--- config.mk ---
export PLATFORM = ihp-sg13g2
export DESIGN_NAME = mem_access_stage
export DESIGN_NICKNAME = d
export VERILOG_FILES = /design/src/rtl/mem_access_stage_pkg.sv /design/src/rtl/mem_access_stage_sat_counter.sv /design/src/rtl/mem_access_stage.sv
export SDC_FILE = /design/constraint.sdc
export NUM_CORES = 1
export LEC_CHECK = 0
export ABC_AREA = 1
export BUFFER_PORTS_ARGS = -buffer_cell sg13g2_buf_4
export CORE_MARGIN = 20
export CORE_UTILIZATION = 30
export CTS_CLUSTER_DIAMETER = 60
export CTS_CLUSTER_SIZE = 8
export DETAILED_ROUTE_END_ITERATION = 8
export SYNTH_ARGS = -nofsm -noshare
export SYNTH_HDL_FRONTEND = slang
export SYNTH_HIERARCHICAL = 1
export SYNTH_SLANG_ARGS = --single-unit
--- constraint.sdc ---
create_clock -name clk -period 1.7 [get_ports clk]
set_clock_uncertainty 0.1 [all_clocks]
set_input_delay 0.17 -clock clk [delete_from_list [all_inputs] [get_ports clk]]
set_output_delay 0.17 -clock clk [all_outputs]
set_load 0.02 [all_outputs]
--- src/rtl/mem_access_stage_pkg.sv ---
// Shared definitions for the MEM pipeline stage: state encoding, WB control
// bit positions and the default data width.
// No logic; imported by mem_access_stage and its sub-module.
package mem_access_stage_pkg;

    localparam int DATA_W_DEF = 16;

    // 2-bit state encoding of the access FSM
    localparam logic [1:0] ST_IDLE    = 2'd0;
    localparam logic [1:0] ST_RD_WAIT = 2'd1;
    localparam logic [1:0] ST_WR_WAIT = 2'd2;
    localparam logic [1:0] ST_DONE    = 2'd3;

    typedef enum logic [1:0] {
        S_IDLE    = ST_IDLE,
        S_RD_WAIT = ST_RD_WAIT,
        S_WR_WAIT = ST_WR_WAIT,
        S_DONE    = ST_DONE
    } state_t;

    // Bit positions inside the {RegWrite, MemtoReg} WB control pair
    localparam int WB_REGWRITE = 1;
    localparam int WB_MEMTOREG = 0;

endpackage

--- src/rtl/mem_access_stage_sat_counter.sv ---
// Purpose: saturating up-counter, counts cycles where en=1, sticks at all ones.
// Latency: count reflects en one clock later.
// Backpressure: none; en is sampled every clock.
// Ports: clk, rst_n (async active-low), en, count[CNT_W-1:0].
module sat_counter #(
    parameter int CNT_W = 16
) (
    input  logic             clk,
    input  logic             rst_n,
    input  logic             en,
    output logic [CNT_W-1:0] count
);

    always_ff @(posedge clk or negedge rst_n) begin
        if (!rst_n) begin
            count <= '0;
        end else if (en && (count != {CNT_W{1'b1}})) begin
            count <= count + 1'b1;
        end
    end

endmodule

--- src/rtl/mem_access_stage.sv ---
// Purpose: MEM stage; runs a data-memory load/store with ready handshake.
// Latency: >=3 cycles per memory op (issue, >=1 wait, DONE); non-memory ops pass through in 0.
// Backpressure: mem_stall freezes upstream while the access is outstanding; WB pair gated to 00.
// Ports: EX/MEM inputs (MEM_*), data bus (d_*), mem_stall, WB_forwarded,
//        MEM_ReadDataOfMem, mem_timeout pulse, saturating stall_count.
module mem_access_stage
    import mem_access_stage_pkg::*;
#(
    parameter int DATA_W  = DATA_W_DEF,
    parameter int TIMEOUT = 15,
    parameter int CNT_W   = 16
) (
    input  logic              clk,
    input  logic              reset_n,
    input  logic              MEM_valid,
    input  logic              MEM_MemRead,
    input  logic              MEM_MemWrite,
    input  logic [DATA_W-1:0] MEM_ALUResult,
    input  logic [DATA_W-1:0] MEM_WriteData,
    input  logic [1:0]        MEM_WB,
    output logic              d_readM,
    output logic              d_writeM,
    output logic [DATA_W-1:0] d_address,
    output logic [DATA_W-1:0] d_wdata,
    input  logic [DATA_W-1:0] d_rdata,
    input  logic              d_ready,
    output logic              mem_stall,
    output logic [1:0]        WB_forwarded,
    output logic [DATA_W-1:0] MEM_ReadDataOfMem,
    output logic              mem_timeout,
    output logic [CNT_W-1:0]  stall_count
);

    localparam int WC_W = (TIMEOUT > 1) ? $clog2(TIMEOUT) : 1;

    state_t            r_state;
    state_t            w_state_nxt;
    logic [WC_W-1:0]   r_wait_cnt;
    logic [DATA_W-1:0] r_rdata_q;
    logic              r_timeout;
    logic              w_req;
    logic              w_wait_last;
    logic              w_abort;
    logic              w_in_wait;

    assign w_req       = MEM_valid & (MEM_MemRead | MEM_MemWrite);
    assign w_wait_last = (r_wait_cnt == WC_W'(TIMEOUT - 1));
    assign w_in_wait   = (r_state == S_RD_WAIT) || (r_state == S_WR_WAIT);

    always_ff @(posedge clk or negedge reset_n) begin
        if (!reset_n) begin
            r_state <= S_IDLE;
        end else begin
            r_state <= w_state_nxt;
        end
    end

    always_comb begin
        w_state_nxt = r_state;
        d_readM     = 1'b0;
        d_writeM    = 1'b0;
        mem_stall   = 1'b0;
        w_abort     = 1'b0;
        case (r_state)
            S_IDLE: begin
                // Request goes out combinationally in the same cycle; a
                // simultaneous read+write is performed as a write.
                if (w_req) begin
                    mem_stall = 1'b1;
                    if (MEM_MemWrite) begin
                        d_writeM    = 1'b1;
                        w_state_nxt = S_WR_WAIT;
                    end else begin
                        d_readM     = 1'b1;
                        w_state_nxt = S_RD_WAIT;
                    end
                end
            end
            S_RD_WAIT, S_WR_WAIT: begin
                mem_stall = 1'b1;
                d_readM   = (r_state == S_RD_WAIT);
                d_writeM  = (r_state == S_WR_WAIT);
                if (d_ready) begin
                    w_state_nxt = S_DONE;
                end else if (w_wait_last) begin
                    w_abort     = 1'b1;
                    w_state_nxt = S_DONE;
                end
            end
            default: begin
                // DONE: EX/MEM still shows the finished instruction, so req is ignored
                w_state_nxt = S_IDLE;
            end
        endcase
        // Async reset must drop the bus request and stall immediately,
        // even if EX/MEM still presents a memory op while in IDLE.
        if (!reset_n) begin
            d_readM   = 1'b0;
            d_writeM  = 1'b0;
            mem_stall = 1'b0;
        end
    end

    always_ff @(posedge clk or negedge reset_n) begin
        if (!reset_n) begin
            r_wait_cnt <= '0;
            r_rdata_q  <= '0;
            r_timeout  <= 1'b0;
        end else begin
            r_timeout <= w_abort;
            if (w_in_wait && !d_ready && !w_wait_last) begin
                r_wait_cnt <= r_wait_cnt + 1'b1;
            end else begin
                r_wait_cnt <= '0;
            end
            if ((r_state == S_RD_WAIT) && d_ready) begin
                r_rdata_q <= d_rdata;
            end else if (w_abort) begin
                r_rdata_q <= {DATA_W{1'b1}};
            end
        end
    end

    assign d_address         = (d_readM | d_writeM) ? MEM_ALUResult : '0;
    assign d_wdata           = d_writeM ? MEM_WriteData : '0;
    assign MEM_ReadDataOfMem = r_rdata_q;
    assign mem_timeout       = r_timeout;

    // MEM/WB latches every clock, so a stalled cycle must present a bubble
    always_comb begin
        WB_forwarded = MEM_WB;
        if (mem_stall) begin
            WB_forwarded[WB_REGWRITE] = 1'b0;
            WB_forwarded[WB_MEMTOREG] = 1'b0;
        end
    end

    sat_counter #(
        .CNT_W (CNT_W)
    ) u_stall_cnt (
        .clk   (clk),
        .rst_n (reset_n),
        .en    (mem_stall),
        .count (stall_count)
    );

endmodule

## Word-level counts from Yosys, hierarchy flattened

Cells that the tools add are included.

- Bits in registers: 39
- Bits in latches: 0
- Bits in writable memories: 0
- Bits in read-only memories: 0
- Input port bits: 56
- Output and inout port bits: 70
- Logic and storage cells: 52
- Memories: 0

- Add/subtract/negate cells: 2
- Multipliers: 0
- Divide/modulo/power cells: 0
- $lt $le $gt $ge: 0
- Eq/ne operators: 6
- Shift-type cells: 0
- Multiplexer cells: 25
- Bitwise operators: 3
- Reductions and logical operators: 11

Operators by type and width:

| operator | count |
|---|---|
| $mux W16 | 4 |
| $add A16 B1 Y16 const B | 1 |
| $ne A16 B16 Y1 const B | 1 |
| $mux W1 | 11 |
| $mux W2 | 5 |
| $pmux W1 S2 | 3 |
| $add A4 B1 Y4 const B | 1 |
| $eq A4 B4 Y1 const B | 1 |
| $logic_and A1 B1 Y1 | 4 |
| $mux W4 | 1 |
| $pmux W2 S2 | 1 |
| $ne A3 B3 Y1 const B | 1 |
| $eq A2 B1 Y1 const B | 1 |
| $eq A2 B2 Y1 const B | 1 |
| $logic_not A1 Y1 | 2 |
| $logic_not A2 Y1 | 1 |
| $ne A2 B2 Y1 const B | 1 |
| $or A1 B1 Y1 | 2 |
| $reduce_and A2 Y1 | 1 |
| $reduce_bool A2 Y1 | 1 |
| $reduce_or A2 Y1 | 1 |
| $and A1 B1 Y1 | 1 |
| $logic_or A1 B1 Y1 | 1 |

## Logic depth before layout (Yosys ltp)

Gate-level depths: netlist (run 1).

- Word-level depth: 7
- Mapped depth: 11
- Depth with buffers taken out: 10

## By module

Netlist (run 1), hierarchy kept.

By module, submodules not included:

| module | times used | cells an instance | area each (µm²) | seq. area each (µm²) |
|---|---|---|---|---|
| mem_access_stage | 1 | 199 | 2,708.9 | 1,126.7 |
| sat_counter | 1 | 107 | 1,627.5 | 783.8 |

## Worst setup path after synthesis (run 1)

No wires, ideal clock.

- Path kind: register to register
- From: reg u_stall_cnt.count[0]
- To: reg u_stall_cnt.count[0]
- Setup time: 0.119 ns
- Data arrival time: 1.686 ns
- Data required time: 1.481 ns
- Path slack: -0.204 ns
- Cell stages (with the launch flop): 12
- Path buffers: 1
- Clock period less this slack: 1.904 ns
- Path through: dfrbpq_1 -> nand2_2 -> nor3_2 -> nand4_1 -> nor3_2 -> nand3_1 -> nor3_2 -> nand3_1 -> nand2_2 -> buf_8 -> nand2_2 -> nand2_1

- Word-level cells in the longest chain between the ends: 2
- Elaborated cells between the ends (all ways): 3
- Those cells by class: add/sub (1); eq/ne (1); reduce/logical (1)

Ends and longest elaborated chain:

| what | RTL line | source |
|---|---|---|
| start: declaration | mem_access_stage_sat_counter.sv:11 | `output logic [CNT_W-1:0] count` |
| start signal: assignment | mem_access_stage_sat_counter.sv:18 | `count <= count + 1'b1;` |
| branches (longest 2 deep; another with $add A16 B1 Y16) | -- |  |

Parallel ways; which one is timed is not known.
A chain may end at the register's enable or synchronous reset.

## Worst setup path after layout (run 1)

- From: reg u_stall_cnt.count[2]
- To: reg u_stall_cnt.count[8]

The elaborated chain is that of the path after synthesis.

==> out/summary.txt, run 1 <==
Die Footprint - 25,670 um2
Peak Freq - 628.0 MHz
Tot GR Track Use - 0.05844
P_int - 2.669 mW
critical path fanouts, max - 4
crit end category - flip-flop
initial antenna violation count - 0
number of port buffers - 125
top cell type's share of synthesized area - 0.4406
Detail Placement HPWL - 9.258 mm
Area contributors post-synth - dfrbpq_1 44%, nand2_2 9.5%, nand3_1 7.9%
Hold Slack - 0.03870 ns
clock share of power - 0.114
routed wl Metal3 - 5.438 mm
cells along the critical path - inv_1, nor3_2, nand4_1, buf_1, buf_1, buf_1, buf_1, buf_1, buf_1, buf_1, o21ai_1, nor2b_1, nand3_1, nand2_1
gr ovfl total - 0
clock net sink count - 39
num ports - 126
setup violators final - 0
Worst-Margin Slew - 0.2344 ns
drc violations - 0
Via-to-Cell Ratio - 4.941
Critical R2R Launch - u_stall_cnt/count[2]$_DFFE_PN0P_
clk slew on worst S/H paths - 0.05 ns
Placed Area - 6260 um2
first-pass GRT wire length - 17.03 mm
post-placement setup slack - 0.1007 ns
Final WS setup - 0.1077 ns
max-fanout violation count - 0
post-synthesis cell type count - 24
Switching Fraction - 0.3180
Synth warnings - 4
cell accounting for the most synthesized area - dfrbpq_1
vias post-DR - 2,362
fin crit share - 0.9366
minimum clock period - 1.592 ns
Logic pwr share - 0.431
pwr dens - 599.7 nW/um2
r2r setup slk - 0.11 ns
share of layout cells above drive strength 1 - 0.4226
DRT antenna net count - 0
sequential fraction of the synthesis area - 0.4406
Setup CP Type - reg -> reg
gp weighted congestion - 0.6322
WP data required - 1.71 ns
Pleak - 522.4 nW
CP Launch Type - flip-flop
reg2reg path depth - 14
Die Wd - 160.2 um
Core ar. - 14,060 um2
Final Instance Area - 6526 um2
WP buf/inv - 8
Hold Crit Class - in -> async
Tap Cells - 0
CP top delay family - buffers and inverters
Final Hold Fails - 0
Initial Util - 0.3084
# rows - 31
Max Cap Viol - 0
CTS Buffer Depth - 2
Metal4 Wirelength - 95 um
CP max stage delay - 0.21 ns
Worst R2R End - u_stall_cnt/count[8]$_DFFE_PN0P_
initial drt markers - 81
P&R area growth vs syn - 50.50%
height of the chip - 160.2 um
per-instance average area after synthesis - 14.17 um2
register area - 1918 um2
Synth Cell Area - 4336 um2
unrepaired setup endpoints after global routing - false
vias in the first global route - 2,507
Slew headroom - 0.9065
htree depth - 3
total wire length - 11.04 mm
clock latency at the later pin of the worst-skew pair - 0.23 ns
CTS tree - built
Metal2 WL - 5.502 mm
post-DR wirelength/cell - 23.09 um
Slew Limit Fails - 0
CTS root buf - buf_4
Yosys reg bits - 39
Cells after Synth - 306
largest net degree at the start of global routing - 9
area of the multi-input gates - 2061 um2
antenna cell count - 0
syn_nets - 362
critical path arrival - 1.60 ns
Sw Pwr - 1.244 mW
drt first pass iters - 4
Fin Setup TNS - 0 ns
status - complete, no violations
Worst VDD drop - 11.11 mV
nets - 530
Most Frequent Cell on Critical Path - buf_1
FILL cells - 843
Worst path slowest cell - dfrbpq_2
number of buffers created by CTS - 9
register share of total power - 0.455
## per-stage QoR
step | power (mW) | util | std cells
3_3_place_gp | 3.455 | 0.4452 | 453
3_5_place_dp | 3.483 | 0.4452 | 453
6_report | 3.914 | 0.4641 | 478
2_1_floorplan | 2.713 | - | 306
4_1_cts | 3.938 | 0.4574 | 468
5_1_grt | 4.152 | 0.4641 | 478
## worst max-delay path by stage
stage / cells past startpoint / slack (ns) / endpoint / startpoint
final: 14 / 0.11 / u_stall_cnt/count[8]$_DFFE_PN0P_ / u_stall_cnt/count[2]$_DFFE_PN0P_
after global routing: 10 / 0.007 / u_stall_cnt/count[14]$_DFFE_PN0P_ / u_stall_cnt/count[1]$_DFFE_PN0P_
after CTS: 7 / 0.05 / mem_stall / r_state[1]$_DFFE_PN0P_
after detailed placement: 11 / 0.10 / u_stall_cnt/count[9]$_DFFE_PN0P_ / u_stall_cnt/count[0]$_DFFE_PN0P_
after global placement: 11 / 0.16 / u_stall_cnt/count[9]$_DFFE_PN0P_ / u_stall_cnt/count[1]$_DFFE_PN0P_
after floorplan: 11 / -0.18 / u_stall_cnt/count[5]$_DFFE_PN0P_ / u_stall_cnt/count[0]$_DFFE_PN0P_
## cells in the final DEF, fill, tap and decap left out
cell / netlist / final
buf_4: 3 / 136
nand2_1: 43 / 42
buf_1: 2 / 42
nand2_2: 38 / 39
inv_1: 37 / 38
nand3_1: 38 / 38
dfrbpq_1: 39 / 35
nor2b_1: 23 / 23
nand2b_1: 18 / 18
a21oi_1: 14 / 14
a21oi_2: 9 / 9
nor2_1: 8 / 8
nor2_2: 4 / 4
o21ai_1: 4 / 4
buf_2: 4 / 4
xor2_1: 4 / 4
dfrbpq_2: 0 / 4
nor3_1: 3 / 3
nand4_1: 3 / 3
nor3_2: 3 / 3
xnor2_1: 3 / 3
inv_2: 2 / 2
inv_4: 1 / 1
and2_1: 1 / 1
## layer usage
layer | GRT usage | share of wire
Metal4 | 0 | 0.0086
Metal5 | 0 | 0
Metal3 | 0.1031 | 0.49
Metal2 | 0.1339 | 0.50
## state kept, by name (all words and copies together), names as in the netlist
register	flops
u_stall_cnt/count	16
r_state	2
MEM_ReadDataOfMem	16
r_wait_cnt	4
mem_timeout	1
## synth_stat cells
library cell,instances
nand2_1,43
dfrbpq_1,39
nand2_2,38
nand3_1,38
inv_1,37
nor2b_1,23
nand2b_1,18
a21oi_1,14
a21oi_2,9
nor2_1,8
buf_2,4
nor2_2,4
o21ai_1,4
xor2_1,4
buf_4,3
nand4_1,3
nor3_1,3
nor3_2,3
xnor2_1,3
buf_1,2
buf_8,2
inv_2,2
and2_1,1
inv_4,1
## cell families after synthesis
group                  Yosys count  synth area share
AND/OR/NAND/NOR                182            0.3833
buffers and inverters           51           0.08494
AO/OA/AOI/OAI                   27           0.06778
flip-flops                      39            0.4406
XOR/XNOR                         7           0.02343
## power by group through the flow
stage	Clock (mW)	Sequential, mW	Combinational [mW]
2_1_floorplan	0	1.91	0.801
3_3_place_gp	0	1.81	1.65
3_5_place_dp	0	1.81	1.67
4_1_cts	0.464	1.80	1.67
5_1_grt	0.497	1.81	1.84
6_report	0.447	1.78	1.68
## what timing repair did
| action | CTS | global route |
|---|---|---|
| gates resized for setup | 0 | 7 |
| endpoints found under the setup margin | 0 | 25 |
| hold buffers | 0 | 0 |
| setup buffers | 0 | 10 |
## cell type report
cell class | count | area share
Timing Repair Buffer | 168 | 0.3292
Multi-Input combinational cell | 216 | 0.3158
Sequential cell | 39 | 0.2939
Inverter | 40 | 0.03475
Clock buffer | 14 | 0.02558
Clock inverter | 1 | 0.0008340
Note: power is estimated with default switching activity, not from simulation.
==> inputs of run 2 (changes only) <==
- ABC_AREA: 1 -> 0
==> out/summary.txt, run 2 <==
status - complete, no violations
critical path fanouts, max - 7
Final WS setup - 0.1217 ns
Yosys reg bits - 39
top cell type's share of synthesized area - 0.4627
Final Util - 0.4586
Cells after Synth - 256
CTS Buffer Depth - 2
Tot GR Track Use - 0.06254
Worst-Margin Slew - 0.2225 ns
clock net sink count - 39
setup violators final - 0
Detail Placement HPWL - 9.313 mm
commonest non-fill, non-tap cells in the layout - 134 x buf_4, 39 x dfrbpq_1, 26 x buf_1
clock latency at the later pin of the worst-skew pair - 0.23 ns
Worst VDD drop - 8.614 mV
per-instance average area after synthesis - 16.13 um2
max-fanout violation count - 0
initial drt markers - 118
nets - 461
total wire length - 11.12 mm
gr ovfl total - 0
Layout Cells excl Fill - 404
unrepaired setup endpoints after global routing - false
Via-to-Cell Ratio - 5.686
drt first pass iters - 4
height of the chip - 157.3 um
DRT antenna net count - 0
number of port buffers - 125
Fin Setup TNS - 0 ns
reg2reg path depth - 7
top cells by count, synth - 39 x dfrbpq_1, 25 x and2_1, 22 x inv_1
setup repair bufs after CTS - 0
P&R area growth vs syn - 47.50%
cell accounting for the most synthesized area - dfrbpq_1
post-synthesis cell type count - 36
Hold Slack - 0.03043 ns
# rows - 30
CTS tree - built
Die Footprint - 24,750 um2
number of buffers created by CTS - 9
Peak Freq - 633.6 MHz
crit end category - flip-flop
gp weighted congestion - 0.6274
Slew headroom - 0.9113
htree depth - 3
Worst R2R End - u_stall_cnt/count[14]$_DFFE_PN0P_
CTS root buf - buf_4
antenna cell count - 0
minimum clock period - 1.578 ns
Tap Cells - 0
largest net degree at the start of global routing - 9
r2r setup slk - 0.12 ns
Most used DFF post-synth - dfrbpq_1
Synth warnings - 4
Max Cap Viol - 0
Total Power - 4.019 mW
Core ar. - 13,280 um2
Pleak - 494.5 nW
post-DR wirelength/cell - 27.52 um
post-placement setup slack - 0.1216 ns
critical path arrival - 1.59 ns
Setup CP Type - reg -> reg
pwr dens - 659.9 nW/um2
syn_nets - 312
Hold Crit Class - in -> async
initial antenna violation count - 0
FILL cells - 806
commonest non-fill, non-tap cell in the layout - buf_4
drc violations - 0
Die Wd - 157.3 um
Final Hold Fails - 0
Area contributors post-synth - dfrbpq_1 46%, a221oi_1 6.7%, and3_1 5.5%
vias in the first global route - 2,426
Critical R2R Launch - r_state[1]$_DFFE_PN0P_
Hold Buf Count CTS - 0
Slew Limit Fails - 0
Initial Util - 0.3109
num ports - 126
WP data required - 1.71 ns
PostCTS Resize Cnt - 0
Placed Area - 5955 um2
placed cell count - 394
CP Launch Type - flip-flop
fin crit share - 0.9284
Synth Cell Area - 4130 um2
share of layout cells above drive strength 1 - 0.3614
most common cell in the synthesized netlist - dfrbpq_1
Final Instance Area - 6091 um2
clk slew on worst S/H paths - 0.04 ns
sequential fraction of the synthesis area - 0.4627
vias post-DR - 2,297
first-pass GRT wire length - 17.01 mm
## run 2: changes by cell type after synthesis, sizes merged, moves of 5 or more
| cell | delta |
|---|---|
| nor2b | -20 |
| o21ai | +13 |
| inv | -17 |
| and2 | +25 |
| and3 | +19 |
| a21oi | -9 |
| a221oi | +19 |
| nand2 | -74 |
| and4 | +5 |
| nand3 | -37 |
| nor3 | +13 |
## run 2: worst max-delay path by stage
| stage | depth (start not counted) | slack, ns | to | startpoint |
|---|---|---|---|---|
| final | 7 | 0.12 | u_stall_cnt/count[14]$_DFFE_PN0P_ | r_state[1]$_DFFE_PN0P_ |
| after global routing | 7 | 0.03 | u_stall_cnt/count[14]$_DFFE_PN0P_ | r_state[1]$_DFFE_PN0P_ |
| after global placement | 8 | 0.19 | u_stall_cnt/count[14]$_DFFE_PN0P_ | reset_n |
| after CTS | 7 | 0.12 | u_stall_cnt/count[14]$_DFFE_PN0P_ | r_state[1]$_DFFE_PN0P_ |
| after detailed placement | 8 | 0.12 | u_stall_cnt/count[14]$_DFFE_PN0P_ | reset_n |
| after floorplan | 8 | 0.07 | u_stall_cnt/count[14]$_DFFE_PN0P_ | r_state[1]$_DFFE_PN0P_ |
## run 2: power by group
part	internal [mW]	switching, mW	total (mW)
Clock	0.196	0.211	0.407
Combinational	0.855	0.877	1.73
Sequential	1.67	0.212	1.88
## run 2: worst max-delay path: stages, from the launching register on
cell	delay, ns
dfrbpq_1	0.23
and2_1	0.13
nor2_2	0.11
and2_1	0.15
and4_2	0.24
nand4_1	0.19
nor2_1	0.13
mux2_1	0.18
## run 2: layer usage
layer   global-route usage  wire [um]  vias up  part of all wire
Metal5                   0          0        -                 0
Metal4           0.0007498         89        0            0.0080
Metal2              0.1604       6002     1047              0.54
Metal1                   -          -     1229                 -
Metal3             0.09646       5026       21              0.45
## run 2: kinds of logic after synthesis
kind of cell | Yosys count | synth area share
compound gates | 54 | 0.1481
xor+xnor | 5 | 0.01757
buf+inv | 36 | 0.07381
mux | 2 | 0.008787
flops | 39 | 0.4627
simple gates | 120 | 0.2891
## run 2: area by class of cell
| class | instances | area (um2) | area share |
|---|---|---|---|
| Clock buffer | 9 | 130.6 | 0.02145 |
| Clock inverter | 1 | 5.443 | 0.0008937 |
| Inverter | 23 | 127.0 | 0.02085 |
| Multi-Input combinational cell | 181 | 1914 | 0.3143 |
| Sequential cell | 39 | 1911 | 0.3137 |
| Timing Repair Buffer | 151 | 2003 | 0.3289 |
==> inputs of run 3 (changes only) <==
- CORE_UTILIZATION: 30 -> 40
- PLACE_DENSITY: default -> 0.73
==> out/summary.txt, run 3 (synthesized netlist as in run 2, its figures left out) <==
max-fanout violation count - 0
share of layout cells above drive strength 1 - 0.3639
Worst-Margin Slew - 0.2375 ns
clock net sink count - 39
Tot GR Track Use - 0.07339
cells along the critical path - and2_1, nor2_2, buf_1, buf_1, buf_2, and3_1, buf_4
Via-to-Cell Ratio - 5.668
Core ar. - 9954 um2
drc violations - 0
CP top delay family - buffers and inverters
crit end category - output pin
commonest non-fill, non-tap cells in the layout - 134 x buf_4, 39 x dfrbpq_1, 25 x and2_1, 25 x buf_1, 23 x inv_1
WP buf/inv - 4
pwr dens - 656.8 nW/um2
Detail Placement HPWL - 8.954 mm
Metal2 WL - 5.098 mm
Pleak - 287.3 nW
setup violators final - 0
largest net degree at the start of global routing - 9
reg2reg path depth - 7
CTS root buf - buf_4
commonest non-fill, non-tap cell in the layout - buf_4
Crit. path cell count - 7
num ports - 126
clk slew on worst S/H paths - 0.04 ns
post-placement setup slack - 0.2137 ns
Total Power - 4.002 mW
number of port buffers - 125
Slew headroom - 0.9053
drt first pass iters - 4
vias post-DR - 2,290
Layout Cells excl Fill - 404
P&R area growth vs syn - 47.54%
initial drt markers - 134
nets - 461
r2r setup slk - 0.21 ns
Worst path slowest cell - dfrbpq_1
Final WS setup - 0.1113 ns
WP data required - 1.43 ns
CTS Buffer Depth - 2
# rows - 26
fin crit share - 0.9345
post-DR wirelength/cell - 26.05 um
initial antenna violation count - 0
status - complete, no violations
number of buffers created by CTS - 9
placed cell count - 394
Hold Slack - 0.03170 ns
Peak Freq - 629.5 MHz
Most Frequent Cell on Critical Path - buf_1
Slew Limit Fails - 0
antenna cell count - 0
Final Hold Fails - 0
CP max stage delay - 0.24 ns
height of the chip - 141.6 um
minimum clock period - 1.589 ns
Hold Path Depth - 3
Hold Crit Class - in -> reg
Die Footprint - 20,050 um2
Setup CP Type - reg -> out
Initial Util - 0.4149
first-pass GRT wire length - 16.21 mm
CP Launch Type - flip-flop
CTS tree - built
clock latency at the later pin of the worst-skew pair - 0.22 ns
gp weighted congestion - 0.6313
Tap Cells - 0
routed wl Metal3 - 5.322 mm
Fin Setup TNS - 0 ns
Die Wd - 141.6 um
Metal4 Wirelength - 103 um
vias in the first global route - 2,401
htree depth - 3
critical path arrival - 1.32 ns
setup repair bufs after CTS - 0
DRT antenna net count - 0
gr ovfl total - 0
unrepaired setup endpoints after global routing - false
Worst VDD drop - 6.170 mV
Max Cap Viol - 0
total wire length - 10.52 mm
critical path fanouts, max - 8
## run 3: cell count changes in the layout (fill, tap and decap cells not counted)
cell | before | now
buf_1 | 26 | 25
buf_2 | 0 | 1
## run 3: final cells by class
type / instances / area, um2
Fill cell: 546 / 3861
Timing Repair Buffer: 151 / 2005
Multi-Input combinational cell: 181 / 1914
Sequential cell: 39 / 1911
Clock buffer: 9 / 130.6
Inverter: 23 / 127.0
Clock inverter: 1 / 5.443
## run 3: what timing repair did
item,in CTS,in global routing
hold endpoints to repair,0,0
endpoints found under the setup margin,0,6
hold buffers,0,0
gates resized for setup,0,1
## run 3: routing by layer
| metal | vias to the layer above | track usage | share of wire |
|---|---|---|---|
| Metal2 | 1032 | 0.1716 | 0.48 |
| Metal3 | 27 | 0.1270 | 0.51 |
| Metal1 | 1231 | - | - |
| Metal4 | 0 | 0 | 0.0098 |
| Metal5 | - | 0 | 0 |
## run 3: through the flow
| stage | area, um2 | utilization |
|---|---|---|
| 2_1_floorplan | 4130 | - |
| 3_3_place_gp | 5955 | 0.5983 |
| 3_5_place_dp | 5955 | 0.5983 |
| 4_1_cts | 6091 | 0.6119 |
| 5_1_grt | 6093 | 0.6121 |
| 6_report | 6093 | 0.6121 |
## run 3: power breakdown
part           switching (mW)  total (mW)  internal [mW]
clock                   0.199       0.395          0.196
combinational           0.873        1.73          0.858
sequential              0.208        1.88           1.67
total                    1.28        4.00           2.72
## run 3: tightest hold or removal path, delay by kind of cell
family                 cells  cell delay [ns]
AOI/OAI and AO/OA          1             0.05
buffers and inverters      1             0.06
and+or+nand+nor            1             0.03
## run 3: path summary, 6_finish.rpt
check	start	endpoint
max in group asynchronous	reset_n	MEM_ReadDataOfMem[8]$_DFFE_PN0P_
setup reg to reg	r_state[1]$_DFFE_PN0P_	u_stall_cnt/count[14]$_DFFE_PN0P_
hold / removal	MEM_MemWrite	r_state[1]$_DFFE_PN0P_
setup / recovery	r_state[1]$_DFFE_PN0P_	d_address[14]
min in group asynchronous	reset_n	mem_timeout$_DFF_PN0_
hold reg to reg	u_stall_cnt/count[6]$_DFFE_PN0P_	u_stall_cnt/count[6]$_DFFE_PN0P_
